**config.mk**
```make
export PLATFORM = asap7
export DESIGN_NAME = rom_scan_reader
export DESIGN_NICKNAME = d
export VERILOG_FILES = /design/src/rtl/rom_scan_reader.sv
export SDC_FILE = /design/constraint.sdc
export NUM_CORES = 1
export LEC_CHECK = 0
export BUFFER_PORTS_ARGS = -buffer_cell BUFx2_ASAP7_75t_R
export CAP_MARGIN = 20
export CORE_MARGIN = 3
export CORE_UTILIZATION = 50
export CORNER = TC
export DETAILED_ROUTE_END_ITERATION = 10
export PLACE_DENSITY_LB_ADDON = 0.15
export RECOVER_POWER = 25
export SETUP_SLACK_MARGIN = 15.0
export SYNTH_ARGS = -nofsm -noshare
export SYNTH_HDL_FRONTEND = slang
export SYNTH_SLANG_ARGS = --single-unit
```
**constraint.sdc**
```tcl
# times in ps, capacitances in fF
create_clock -name CLK -period 290 [get_ports CLK]
set_input_delay 58 -clock CLK [delete_from_list [all_inputs] [get_ports CLK]]
set_output_delay 58 -clock CLK [all_outputs]
set_load 0.5 [all_outputs]
```
**src/rtl/rom_scan_reader.sv**
```systemverilog
// rom_scan_reader: raster-scans one ROM image segment per start pulse and
// streams the returned pixels (with sof/eol/eof tags) over valid/ready.
// ROM latency is absorbed by a tag pipeline, and the output FIFO is
// protected by a credit rule (occupancy + in-flight < FIFO_DEPTH).
// Optional build macro ROM_SCAN_ONES_COUNT_EN adds the ones_count port,
// which counts handed-off non-zero pixels per frame.
module rom_scan_reader #(
  parameter int unsigned IMG_W      = 160,
  parameter int unsigned IMG_H      = 120,
  parameter int unsigned PIXEL_W    = 1,
  parameter int unsigned READ_LAT   = 0,
  parameter int unsigned FIFO_DEPTH = 4
) (
  input  logic               CLK,
  input  logic               RST,
  input  logic               start,
  input  logic [2:0]         seg_sel,
  output logic               busy,
  output logic               done,
  output logic [7:0]         rom_yoff,
  output logic [7:0]         rom_xoff,
  output logic [2:0]         rom_select,
  input  logic [PIXEL_W-1:0] rom_pixel,
  output logic               pix_valid,
  input  logic               pix_ready,
  output logic [PIXEL_W-1:0] pix_data,
  output logic               pix_sof,
  output logic               pix_eol,
  output logic               pix_eof
`ifdef ROM_SCAN_ONES_COUNT_EN
  ,
  output logic [15:0]        ones_count
`endif
);

  localparam int unsigned AW = (FIFO_DEPTH > 1) ? $clog2(FIFO_DEPTH) : 1;
  localparam int unsigned CW = $clog2(FIFO_DEPTH + READ_LAT + 1) + 1;
  localparam logic [7:0]  X_LAST = 8'(IMG_W - 1);
  localparam logic [7:0]  Y_LAST = 8'(IMG_H - 1);

  typedef enum logic [1:0] {
    S_IDLE,
    S_SCAN,
    S_DRAIN,
    S_DONE
  } state_t;

  typedef struct packed {
    logic sof;
    logic eol;
    logic eof;
  } tag_t;

  typedef struct packed {
    logic [PIXEL_W-1:0] data;
    tag_t               tag;
  } entry_t;

  state_t          state;
  state_t          state_nx;

  logic            accept;
  logic            issue;
  logic            last_addr;
  tag_t            issue_tag;

  logic            push;
  tag_t            push_tag;
  logic            pop;
  logic [CW-1:0]   in_flight;
  logic [CW-1:0]   occ;

  entry_t          mem [FIFO_DEPTH];
  entry_t          head;
  logic [AW-1:0]   wr_ptr;
  logic [AW-1:0]   rd_ptr;

  function automatic logic [AW-1:0] ptr_next(input logic [AW-1:0] p);
    return (p == AW'(FIFO_DEPTH - 1)) ? '0 : p + AW'(1);
  endfunction

  // Address-side decode: tags of the address currently presented to the ROM.
  always_comb begin
    last_addr     = (rom_xoff == X_LAST) && (rom_yoff == Y_LAST);
    issue_tag.sof = (rom_xoff == 8'd0) && (rom_yoff == 8'd0);
    issue_tag.eol = (rom_xoff == X_LAST);
    issue_tag.eof = (rom_xoff == X_LAST) && (rom_yoff == Y_LAST);
  end

  // FSM state register.
  always_ff @(posedge CLK) begin
    if (RST) begin
      state <= S_IDLE;
    end else begin
      state <= state_nx;
    end
  end

  // FSM next state, credit-gated issue and status outputs.
  always_comb begin
    state_nx = state;
    accept   = 1'b0;
    issue    = 1'b0;
    busy     = 1'b0;
    done     = 1'b0;
    unique case (state)
      S_IDLE: begin
        if (start) begin
          accept   = 1'b1;
          state_nx = S_SCAN;
        end
      end
      S_SCAN: begin
        busy  = 1'b1;
        issue = ((occ + in_flight) < CW'(FIFO_DEPTH));
        if (issue && last_addr) begin
          state_nx = S_DRAIN;
        end
      end
      S_DRAIN: begin
        busy = 1'b1;
        // Leave as the final entry is popped so done lands one cycle after it.
        if ((in_flight == '0) && ((occ == '0) || ((occ == CW'(1)) && pop))) begin
          state_nx = S_DONE;
        end
      end
      S_DONE: begin
        done     = 1'b1;
        state_nx = S_IDLE;
      end
      default: state_nx = S_IDLE;
    endcase
  end

  // ROM address generator: raster order, holds when no issue occurs.
  always_ff @(posedge CLK) begin
    if (RST) begin
      rom_xoff   <= '0;
      rom_yoff   <= '0;
      rom_select <= '0;
    end else if (accept) begin
      rom_xoff   <= '0;
      rom_yoff   <= '0;
      rom_select <= seg_sel;
    end else if (issue && !last_addr) begin
      if (rom_xoff == X_LAST) begin
        rom_xoff <= '0;
        rom_yoff <= rom_yoff + 8'd1;
      end else begin
        rom_xoff <= rom_xoff + 8'd1;
      end
    end
  end

  generate
    if (READ_LAT == 0) begin : g_comb_rom
      assign push      = issue;
      assign push_tag  = issue_tag;
      assign in_flight = '0;
    end else begin : g_pipe_rom
      logic pv [READ_LAT];
      tag_t pt [READ_LAT];

      // Valid/tag shift register matching the ROM read latency.
      always_ff @(posedge CLK) begin
        if (RST) begin
          for (int unsigned i = 0; i < READ_LAT; i++) begin
            pv[i] <= 1'b0;
          end
        end else begin
          pv[0] <= issue;
          for (int unsigned i = 1; i < READ_LAT; i++) begin
            pv[i] <= pv[i-1];
          end
        end
        pt[0] <= issue_tag;
        for (int unsigned i = 1; i < READ_LAT; i++) begin
          pt[i] <= pt[i-1];
        end
      end

      // Reads issued but not yet pushed into the FIFO.
      always_comb begin
        in_flight = '0;
        for (int unsigned i = 0; i < READ_LAT; i++) begin
          in_flight = in_flight + CW'(pv[i]);
        end
      end

      assign push     = pv[READ_LAT-1];
      assign push_tag = pt[READ_LAT-1];
    end
  endgenerate

  assign pop = pix_valid && pix_ready;

  // FIFO storage; ROM data is captured in the cycle its tags leave the pipe.
  always_ff @(posedge CLK) begin
    if (push) begin
      mem[wr_ptr] <= {rom_pixel, push_tag};
    end
  end

  // FIFO pointers and occupancy.
  always_ff @(posedge CLK) begin
    if (RST) begin
      wr_ptr <= '0;
      rd_ptr <= '0;
      occ    <= '0;
    end else begin
      if (push) begin
        wr_ptr <= ptr_next(wr_ptr);
      end
      if (pop) begin
        rd_ptr <= ptr_next(rd_ptr);
      end
      unique case ({push, pop})
        2'b10:   occ <= occ + CW'(1);
        2'b01:   occ <= occ - CW'(1);
        default: occ <= occ;
      endcase
    end
  end

  assign head = mem[rd_ptr];

  // Stream outputs, forced to zero while the FIFO is empty.
  always_comb begin
    pix_valid = (occ != '0);
    pix_data  = '0;
    pix_sof   = 1'b0;
    pix_eol   = 1'b0;
    pix_eof   = 1'b0;
    if (pix_valid) begin
      pix_data = head.data;
      pix_sof  = head.tag.sof;
      pix_eol  = head.tag.eol;
      pix_eof  = head.tag.eof;
    end
  end

`ifdef ROM_SCAN_ONES_COUNT_EN
  // Saturating count of non-zero pixels handed off in the current frame.
  always_ff @(posedge CLK) begin
    if (RST || accept) begin
      ones_count <= '0;
    end else if (pop && (pix_data != '0) && (ones_count != 16'hFFFF)) begin
      ones_count <= ones_count + 16'd1;
    end
  end
`endif

endmodule

```
* Yosys cells after proc, flatten, opt, wreduce, memory -nomap -nowiden *
Memories as Yosys holds them, arrays and structs flattened. A register that Yosys moved wholly into a read port is not among the register bits.
Cells that the tools add are included.

operators by class
  order comparisons = 1
  mux-type cells = 21
  add/sub/neg operators = 6
  reduce and logical (&&, ||, !) cells = 18
  equal/unequal tests = 13

operators by type and width
  cell                                                 number
  adder 8 x 1 -> 8 bit (second input constant)         2
  zero test 8 bit                                      2
  2-to-1 mux 2 bit                                     7
  2-to-1 mux 1 bit                                     11
  == test 2 bit (second input constant)                5
  == test 8 x 7 -> 1 bit (second input constant)       1
  == test 8 bit (second input constant)                1
  2-to-1 mux 8 bit                                     1
  one-hot mux 2 bit (4 select lines)                   1
  one-hot mux 4 bit (2 select lines)                   1
  logical AND 1 bit                                    6
  != test 2 bit (second input constant)                3
  adder 2 x 1 -> 2 bit (second input constant)         2
  adder 4 x 1 -> 4 bit (second input constant)         1
  == test 2 x 1 -> 1 bit (second input constant)       2
  == test 4 x 1 -> 1 bit (second input constant)       1
  zero test 4 bit                                      1
  < comparator 4 x 3 -> 1 bit (second input constant)  1
  nonzero test 4 bit                                   1
  OR reduction 2 bit                                   2
  subtractor 4 x 1 -> 4 bit (second input constant)    1
  AND reduction 3 bit                                  1
  zero test 2 bit                                      1
  AND reduction 2 bit                                  1
  other kinds (3)                                      3

storage, ports and cells
  bits of input ports = 8
  output and inout bits = 26
  memory bits (writable) = 16
  logic and storage cells = 67
  memories kept = 1
  bits in registers = 29

memories
  name  depth  bits a word  read ports  clocked after memory_dff  wr ports  RTL line  source
  mem   4      4            1           1                         1         73        entry_t mem [FIFO_DEPTH];

* Depth between registers and ports, before layout *
Gate-level depths: netlist (run 1).

  depth after elaboration = 6
  gate-level depth with buffers = 8
  gate-level depth less buffers = 5

* Worst setup path after synthesis (run 1) *
No wires, ideal clock.

  path kind = register -> register
  from = reg rom_xoff[1]
  to = reg rom_yoff[2]
  cell stages (with the launch flop) = 7
  library setup time = 20.2 ps
  slack = -13.0 ps
  buffers on the path = 1
  required time = 269.8 ps
  arrival time = 282.8 ps
  clock period less this slack = 303.0 ps
  cells stage by stage = DFFHQNx1 > OR5x1 > OR3x2 > BUFx6f > OR5x1 > NAND2x1 > AND3x2

on the way
  longest elaborated chain between the ends = 5

RTL lines
  what                               RTL line  source
  start: declaration                 21        output logic [7:0] rom_xoff,
  start signal: assignment           150       rom_xoff <= rom_xoff + 8'd1;
  == test 8 bit (*)                  84, 146
  logical AND 1 bit                  84        last_addr = (rom_xoff == X_LAST) && (rom_yoff == Y_LAST);
  zero test 1 bit                    145       end else if (issue && !last_addr) begin
  logical AND 1 bit                  145
  AND reduction 2 bit (no line) (*)  n/a
  end signal: assignment             148       rom_yoff <= rom_yoff + 8'd1;
  end: declaration                   20        output logic [7:0] rom_yoff,

Every way passes the cells marked *; elsewhere a longest branch is shown, timed or not.
A chain may end at the register's enable or synchronous reset.

* Worst setup path after layout (run 1) *
  from = reg occ[2]
  to = out pix_eol

on the way
  longest elaborated chain between the ends = 2

RTL lines
  what                      RTL line  source
  start: declaration        71        logic [CW-1:0] occ;
  start signal: assignment  218       2'b10: occ <= occ + CW'(1);
  start signal: assignment  219       2'b01: occ <= occ - CW'(1);
  nonzero test 4 bit        229       pix_valid = (occ != '0);
  2-to-1 mux 1 bit          234       if (pix_valid) begin
  end: declaration          28        output logic pix_eol,

No other way between the ends.

==> results.py, run 1 <==
metrics = {
    "place": {
        "dp_hpwl_um": 520,
        "place_congestion": 0.520,
        "io_buffers": 33,
    },
    "sta": {
        "fin_crit_sh": 1.02,
        "finalSetupViolations": 4,
        "final_hold_viol_count": 0,
        "hold_ws_ps": 7.84,
        "setup_tns_ps": -22.6,
        "drv_slew": 0,
        "maxSlewHeadroom": 0.800,
        "clock_skew_ps": 7.02,
        "setup_slack_ps": -5.82,
        "period_minus_slack_ps": 296,
        "worst_pin_slew_ps": 64.1,
        "fmax_mhz": 3380,
        "rsz0062_at_grt": "yes",
    },
    "clock_tree": {
        "insertion_delay_ps": 59,
        "tritoncts": "built",
        "cts.path.max_buffers": 2,
        "htree_num_levels": 2,
        "clk_pin_slew_worst_paths_ps": 46,
        "cts.sinks": 47,
        "clockRootBuffer": "BUFx2",
        "cts_made_buffers": 5,
    },
    "floorplan": {
        "die_w_um": 14.3,
        "initial_core_util": 0.530,
        "die_height_um": 14.3,
        "die_area_um2": 203,
        "core_area_um2": 64.3,
        "fp-row-count": 29,
        "ios": 34,
    },
    "hold_path": {
        "whs_endpoint": "occ[2]$_SDFFE_PP0P_",
        "hp-class": "in2reg",
        "holdCritStartpoint": "RST",
        "min_path_cells": 2,
    },
    "final_layout": {
        "nFillCells": 384,
        "fin_nets": 344,
        "area_delta_synth_final_pct": 20.8,
        "antenna_cells": 0,
        "final-seq-area_um2": 13.7,
        "drive_gt1_frac": 0.427,
        "multi_input_area_um2": 17.6,
    },
    "yosys": {
        "ys_seq_area_frac": 0.402,
        "netlist-cell-type-count": 27,
        "ys_seq_elements": 47,
        "syn_area_um2": 34.1,
        "yosysWarnings": 1,
        "syn_inst": 274,
        "synth.avg_cell_area_um2": 0.124,
        "synth_nets": 282,
    },
    "global_routing": {
        "grt_pass1_wl_um": 1060,
        "grt_start_max_net_pins": 17,
        "track_usage": 0.0388,
        "grt_overflow_total": 0,
        "grt_pass1_vias": 2256,
    },
    "pwr": {
        "p_int_mw": 0.361,
        "ir_drop_mv": 2.74,
        "power_density_mw_per_mm2": 12300,
        "power_frac_seq": 0.500,
        "power.clock.fraction": 0.200,
        "combPwrFrac": 0.300,
        "power_mw": 0.506,
        "switching_share": 0.286,
        "power.switching_mw": 0.145,
        "p_leak_nw": 41.5,
    },
    "flow_run": {
        "cap_violations": 0,
    },
    "critical_path": {
        "timing.rr.start": "rom_xoff[1]$_SDFFE_PP0P_",
        "required_ps": 232,
        "cp-start-kind": "flip-flop",
        "reg2reg_depth": 5,
        "worst-r2r-setup-slack_ps": 19,
        "rr_endpoint": "rom_yoff[3]$_SDFFE_PP0P_",
        "endpoint_kind": "primary output",
        "crit_fanout": 6,
        "cp.arrival_ps": 238,
        "crit_start": "occ[2]$_SDFFE_PP0P_",
        "worstSetupPathType": "reg2out",
    },
    "route": {
        "finalWirelength_um": 665,
        "viasPerCell": 6.25,
        "num_vias": 2469,
        "m3_length_um": 295,
        "dr.pass1.iters": 3,
        "drtIter0Drc": 36,
        "drtAntennaViolNets": 0,
        "drc": 0,
        "wl_per_cell_um": 1.68,
        "wl_m4_um": 70,
        "wl_m2_um": 277,
    },
    "run_status": {
        "status": "finished with violations",
        "violations": "setup timing",
    },
}
-- layout by cell type, fill, tap and decap left out, types with 2 or more instances in the layout --
cell type  Yosys  final
OR3x2          1      5
BUFx6f         1      2
OR2x2          5      5
AOI21x1        2      2
OR4x1          5      5
NOR3x1         2      2
AND2x2        10     10
NAND2x1       28     28
AO21x1        10     10
BUFx3          0     30
AND4x1        12     11
OR5x1          3      3
XNOR2x2       11     11
AND3x1        13     12
AND5x1         2      2
NOR2x1        10     10
AND3x2         1      2
OAI21x1        3      3
BUFx2         12     40
OA21x2        16     16
OR3x1         16     13
DFFHQNx1      47     47
INVx1         43     42
OA211x2       17     17
-- per-stage QoR --
stage / cells / area, µm² / utilization / setup slack (ps)
final: 395 / 41.1 / 0.640 / -5.82
after global routing: 395 / 41.1 / 0.640 / -18.6
after CTS: 393 / 40.9 / 0.637 / -8.50
after detailed placement: 379 / 39.5 / 0.615 / 16.4
after global placement: 379 / 39.5 / 0.615 / 19.7
after floorplan: 274 / 34.1 / - / -11.0
-- what timing repair did --
| item | 4_1_cts | 5_1_grt |
|---|---|---|
| cloned | 1 | 0 |
| gates resized for setup | 11 | 5 |
| pin swaps | 2 | 6 |
| hold buffers | 0 | 0 |
| setup endpoints to repair | 6 | 16 |
| setup buffers | 5 | 2 |
-- critical path: stages, from the launching register on --
cell,delay (ps)
DFFHQNx1,65
BUFx3,22
AND4x1,37
INVx2,17
OA21x2,21
BUFx3,17
-- routing by layer --
| layer | vias up | global-route usage | share of wire |
|---|---|---|---|
| M5 | 0 | 0.0113 | 0.032 |
| M7 | - | 0 | 0 |
| M3 | 95 | 0.0714 | 0.44 |
| M1 | 1042 | - | - |
| M4 | 25 | 0.0233 | 0.11 |
| M2 | 1307 | 0.0831 | 0.42 |
| M6 | 0 | 0 | 0 |
-- logic make-up (layout without fill, tap and decap cells) --
group	Yosys count	in the layout	share of synthesized area
AO/OA/AOI/OAI	50	50	0.157
AND/OR/NAND/NOR	108	109	0.294
XOR/XNOR	13	13	0.0616
buffers and inverters	56	118	0.0852
flip-flops	47	47	0.402
-- Yosys cell counts (all sizes together) --
cell / count / area share
AO21: 10 / 0.026
OA211: 17 / 0.058
AND3: 14 / 0.036
AND4: 12 / 0.036
OR2: 5 / 0.013
XOR2: 1 / 0.0047
OR3: 17 / 0.044
OAI21: 3 / 0.010
AND2: 10 / 0.026
INV: 43 / 0.055
AND5: 2 / 0.0068
NOR2: 10 / 0.026
NOR3: 2 / 0.0094
DFFHQN: 47 / 0.40
AOI21: 2 / 0.0068
NAND2: 28 / 0.072
XNOR2: 12 / 0.057
BUF: 13 / 0.030
OR4: 5 / 0.015
AO32: 1 / 0.0034
AO221: 1 / 0.0043
OA21: 16 / 0.048
OR5: 3 / 0.010
-- layout make-up --
cell class / count / share of cell area
sequential: 47 / 0.333
clock inverter: 2 / 0.00425
tap: 58 / 0.0411
inverter: 43 / 0.0461
clock buffer: 6 / 0.0138
multi-input combinational: 172 / 0.429
timing repair buffer: 67 / 0.133
-- state kept, by name, summed over array words and instances (netlist names), named ones only --
signal,cells
mem,16
rom_xoff,8
rom_yoff,8
occ,4
rom_select,3
rd_ptr,2
state,2
wr_ptr,2
-- power groups by stage --
stage / Sequential [mW] / Clock (mW) / Combinational (mW)
after floorplan: 0.265 / 0 / 0.109
after global placement: 0.262 / 0 / 0.140
after detailed placement: 0.262 / 0 / 0.141
after CTS: 0.253 / 0.102 / 0.153
after global routing: 0.255 / 0.108 / 0.161
final: 0.253 / 0.101 / 0.152
-- worst max path at each step --
stage / end / slack (ps)
final: pix_eol / -6
after global routing: pix_data / -19
after CTS: pix_sof / -8
after detailed placement: rom_yoff[7]$_SDFFE_PP0P_ / 16
after global placement: rom_yoff[7]$_SDFFE_PP0P_ / 20
after floorplan: rom_yoff[2]$_SDFFE_PP0P_ / -11
(Power assumes the default switching activity.)
==> run 2: changes to the inputs <==
clock period = 330 ps   (was 290 ps; I/O delays follow)
==> results.py, run 2 (synthesis results as in run 1) <==
metrics = {
    "place": {
        "dp_hpwl_um": 497,
        "pre_cts_ws_ps": 25.3,
        "place_congestion": 0.514,
        "io_buffers": 33,
    },
    "critical_path": {
        "worst-r2r-setup-slack_ps": 22,
        "worstSetupPathType": "reg2reg",
        "crit_start": "rom_xoff[4]$_SDFFE_PP0P_",
        "cp.arrival_ps": 358,
        "cp-start-kind": "flip-flop",
        "endpoint": "rom_yoff[3]$_SDFFE_PP0P_",
        "rr_endpoint": "rom_yoff[3]$_SDFFE_PP0P_",
        "reg2reg_depth": 5,
        "slowest_stage": "DFFHQNx1",
        "path_cells": "OR5x1, OR3x2, OR4x1, XNOR2x2, AND2x2",
        "crit_fanout": 14,
        "timing.rr.start": "rom_xoff[4]$_SDFFE_PP0P_",
        "required_ps": 380,
        "endpoint_kind": "flip-flop",
        "slowest_delay_ps": 71,
    },
    "final_layout": {
        "area_delta_synth_final_pct": 16.3,
        "antenna_cells": 0,
        "final-seq-area_um2": 13.7,
        "top_regs": "mem (16), rom_xoff (8), rom_yoff (8)",
        "multi_input_area_um2": 17.5,
        "mostFrequentLayoutCells": "44 x DFFHQNx1, 42 x INVx1, 41 x BUFx2",
        "layout_commonest_cell": "DFFHQNx1",
        "largest_reg_flops": 16,
        "drive_gt1_frac": 0.385,
        "nFillCells": 371,
        "fin_nets": 324,
        "regMostFlops": "mem",
    },
    "route": {
        "finalWirelength_um": 648,
        "num_vias": 2415,
        "drc": 0,
        "viasPerCell": 6.44,
        "dr.pass1.iters": 2,
        "wl_per_cell_um": 1.73,
        "drtIter0Drc": 66,
        "drtAntennaViolNets": 0,
    },
    "global_routing": {
        "grt_start_max_net_pins": 17,
        "track_usage": 0.0369,
        "grt_pass1_vias": 2145,
        "gr-usage-m4": 0.0222,
        "use_m3": 0.0643,
        "gr-usage-m2": 0.0818,
        "grt_overflow_total": 0,
        "top_usage_layer": "M2",
        "grt_pass1_wl_um": 1010,
    },
    "clock_tree": {
        "clockRootBuffer": "BUFx2",
        "cts.sinks": 47,
        "cts.path.max_buffers": 2,
        "tritoncts": "built",
        "clk_pin_slew_worst_paths_ps": 42,
        "hold_buffers": 0,
        "htree_num_levels": 2,
        "insertion_delay_ps": 57,
        "cts_made_buffers": 5,
    },
    "floorplan": {
        "die_area_um2": 203,
        "core_area_um2": 64.3,
        "fp-row-count": 29,
        "ios": 34,
        "initial_core_util": 0.530,
        "die_w_um": 14.3,
        "die_height_um": 14.3,
    },
    "sta": {
        "setup_slack_ps": 22.1,
        "clock_skew_ps": 6.74,
        "period_minus_slack_ps": 308,
        "setup_tns_ps": 0,
        "fin_crit_sh": 0.933,
        "fmax_mhz": 3250,
        "worst_pin_slew_ps": 93.0,
        "finalSetupViolations": 0,
        "maxSlewHeadroom": 0.709,
        "drv_slew": 0,
        "final_hold_viol_count": 0,
        "rsz0062_at_grt": "no",
    },
    "pwr": {
        "power.switching_mw": 0.121,
        "p_int_mw": 0.339,
        "power_frac_seq": 0.485,
        "combPwrFrac": 0.267,
        "switching_share": 0.263,
        "power_density_mw_per_mm2": 11600,
        "p_leak_nw": 38.2,
        "ir_drop_mv": 2.62,
        "power.clock.fraction": 0.248,
    },
    "flow_run": {
        "cap_violations": 0,
    },
    "run_status": {
        "status": "completed",
    },
    "hold_path": {
        "hp-class": "in2reg",
    },
}
-- run 2: changes by cell type in the layout (fill, tap and decap cells not counted), moves of 3 or more --
cell      previous run  this run
BUFx3               30        12
OR3x2                5         1
DFFHQNx1            47        44
DFFHQNx2             0         3
OR3x1               13        16
-- run 2: critical path, delay by kind of cell, from the launching register on --
kind / cells / cell delay, ps
and+or+nand+nor: 4 / 195
xor gates and xnor gates: 1 / 33
DFF: 1 / 71
-- run 2: worst min-delay path by stage --
stage	slack [ps]	to	startpoint	cells past startpoint
floorplan	59	rom_yoff[6]$_SDFFE_PP0P_	rom_yoff[6]$_SDFFE_PP0P_	1
global placement	64	rom_yoff[6]$_SDFFE_PP0P_	rom_yoff[6]$_SDFFE_PP0P_	1
detailed placement	66	mem[2][2]$_DFFE_PP_	mem[2][2]$_DFFE_PP_	2
CTS	17	occ[2]$_SDFFE_PP0P_	RST	2
global route	16	occ[2]$_SDFFE_PP0P_	RST	2
finish	19	occ[2]$_SDFFE_PP0P_	RST	2
-- run 2: power by group through the flow --
stage / registers (mW) / logic (mW) / clock network [mW]
4_1_cts: 0.223 / 0.124 / 0.115
2_1_floorplan: 0.233 / 0.0962 / 0
3_5_place_dp: 0.236 / 0.113 / 0
3_3_place_gp: 0.236 / 0.112 / 0
6_report: 0.223 / 0.123 / 0.114
5_1_grt: 0.225 / 0.131 / 0.120
-- run 2: metal layers --
metal | part of all wire | up-vias | routed length (µm)
M1 | - | 1000 | -
M2 | 0.43 | 1303 | 281
M7 | 0 | - | 0
M4 | 0.10 | 21 | 65
M6 | 0 | 0 | 0
M5 | 0.031 | 0 | 20
M3 | 0.43 | 91 | 280
-- run 2: layout make-up --
cell class                 count  area share
timing repair buffer          48      0.0946
clock buffer                   8      0.0272
multi-input combinational    171       0.441
sequential                    47       0.347
tap                           58      0.0427
inverter                      43      0.0478
-- run 2: through the flow --
step	hold WS (ps)	power (mW)	cell area [µm²]	utilization	std cells
finish	18.8	0.460	39.6	0.616	375
global route	16.0	0.476	39.6	0.616	375
CTS	16.8	0.462	39.5	0.615	374
detailed placement	66.0	0.349	38.0	0.591	362
global placement	63.8	0.349	38.0	0.591	362
floorplan	59.1	0.329	34.1	-	274
-- run 2: timing repair --
| action | 4_1_cts | 5_1_grt |
|---|---|---|
| resized for setup | 3 | 1 |
| endpoints found under the hold margin | 0 | 0 |
| endpoints found under the setup margin | 4 | 4 |
| setup buffers | 4 | 1 |
==> run 3: changes to the inputs <==
CTS_BUF_LIST = BUFx8_ASAP7_75t_R   (was unset)
==> results.py, run 3 (synthesis results as in run 1) <==
metrics = {
    "floorplan": {
        "initial_core_util": 0.530,
        "ios": 34,
        "die_area_um2": 203,
        "die_height_um": 14.3,
        "die_w_um": 14.3,
        "core_area_um2": 64.3,
        "fp-row-count": 29,
    },
    "pwr": {
        "switching_share": 0.268,
        "power.switching_mw": 0.121,
        "power_density_mw_per_mm2": 11600,
        "power_frac_seq": 0.510,
        "p_int_mw": 0.331,
        "p_leak_nw": 37.0,
        "power.clock.fraction": 0.243,
        "ir_drop_mv": 3.17,
        "combPwrFrac": 0.247,
    },
    "critical_path": {
        "required_ps": 264,
        "crit_start": "occ[2]$_SDFFE_PP0P_",
        "worstSetupPathType": "reg2out",
        "rr_endpoint": "rom_yoff[3]$_SDFFE_PP0P_",
        "cp-start-kind": "flip-flop",
        "cp.buffers_inverters": 2,
        "path_cells": "AND4x1, INVx1, OA21x2, BUFx2",
        "slowest_stage": "DFFHQNx1",
        "cp.arrival_ps": 240,
        "crit_fanout": 7,
        "slowest_delay_ps": 77,
        "reg2reg_depth": 5,
        "timing.rr.start": "rom_xoff[4]$_SDFFE_PP0P_",
        "endpoint_kind": "primary output",
        "worst-r2r-setup-slack_ps": 25,
        "critPathTopFamily": "flip-flops",
    },
    "sta": {
        "period_minus_slack_ps": 306,
        "hold_ws_ps": 33.0,
        "finalSetupViolations": 0,
        "fin_crit_sh": 0.928,
        "setup_tns_ps": 0,
        "maxSlewHeadroom": 0.713,
        "drv_slew": 0,
        "worst_pin_slew_ps": 91.8,
        "fmax_mhz": 3260,
        "rsz0062_at_grt": "no",
        "final_hold_viol_count": 0,
        "clock_skew_ps": 2.86,
    },
    "final_layout": {
        "largest_reg_flops": 16,
        "antenna_cells": 0,
        "area_delta_synth_final_pct": 14.8,
        "fin_nets": 319,
        "mostFrequentLayoutCells": "44 x INVx1, 44 x DFFHQNx1, 34 x BUFx2",
        "regMostFlops": "mem",
        "top_regs": "mem (16), rom_xoff (8), rom_yoff (8)",
        "nFillCells": 370,
        "drive_gt1_frac": 0.369,
        "fin_cells": 370,
        "design_area_um2": 39.1,
    },
    "hold_path": {
        "hp-class": "in2reg",
        "holdCritStartpoint": "RST",
        "min_path_cells": 2,
        "whs_endpoint": "occ[2]$_SDFFE_PP0P_",
    },
    "clock_tree": {
        "insertion_delay_ps": 49,
        "cts.sinks": 47,
        "cts_made_buffers": 5,
        "htree_num_levels": 2,
        "hold_buffers": 0,
        "clk_pin_slew_worst_paths_ps": 17,
        "tritoncts": "built",
        "post_cts_resized": 1,
        "cts_setup_buffers": 0,
        "clockRootBuffer": "BUFx8",
        "cts.path.max_buffers": 2,
    },
    "place": {
        "place_congestion": 0.514,
        "dpl_cell_area_um2": 38.0,
        "dp_hpwl_um": 497,
        "dp.cells": 362,
        "io_buffers": 33,
    },
    "global_routing": {
        "grt_start_max_net_pins": 17,
        "grt_pass1_vias": 2123,
        "grt_pass1_wl_um": 995,
        "track_usage": 0.0364,
        "grt_overflow_total": 0,
    },
    "route": {
        "finalWirelength_um": 639,
        "num_vias": 2351,
        "dr.pass1.iters": 3,
        "wl_per_cell_um": 1.73,
        "drtIter0Drc": 75,
        "drtAntennaViolNets": 0,
        "drc": 0,
        "viasPerCell": 6.35,
    },
    "run_status": {
        "status": "completed",
    },
    "flow_run": {
        "cap_violations": 0,
    },
}
-- run 3: changes by cell type in the layout (fill, tap and decap cells not counted), sizes merged --
cell	change
INV	+3
BUF	-8
-- run 3: how the worst max path moves through the flow --
stage,slack (ps),depth (start not counted),endpoint
2_1_floorplan,27,6,rom_yoff[2]$_SDFFE_PP0P_
3_3_place_gp,30,5,rom_yoff[3]$_SDFFE_PP0P_
3_5_place_dp,25,5,rom_yoff[0]$_SDFFE_PP0P_
4_1_cts,21,4,pix_sof
5_1_grt,12,4,pix_eof
6_report,24,4,pix_eol
-- run 3: layer usage --
layer	wire, µm	track usage
M7	0	0
M6	0	0
M5	18	0.0104
M4	64	0.0244
M3	277	0.0639
M2	279	0.0798
-- run 3: power groups by stage --
stage          clock (mW)  combinational [mW]  sequential (mW)
6_report            0.110               0.112            0.231
5_1_grt             0.116               0.120            0.233
4_1_cts             0.111               0.113            0.230
3_5_place_dp            0               0.113            0.236
3_3_place_gp            0               0.112            0.236
2_1_floorplan           0              0.0962            0.233
-- run 3: area by class of cell --
type	count	area [µm²]	share of cell area
inverter	43	1.88	0.0481
clock inverter	3	0.190	0.00485
clock buffer	5	0.875	0.0224
tap	58	1.69	0.0433
multi-input combinational	171	17.5	0.446
timing repair buffer	43	3.27	0.0835
sequential	47	13.7	0.352
-- run 3: stage by stage --
stage,power [mW],setup WS (ps),utilization
CTS,0.455,21.1,0.608
floorplan,0.329,27.0,-
global route,0.468,12.4,0.608
finish,0.453,23.7,0.608
global placement,0.349,30.0,0.591
detailed placement,0.349,25.3,0.591
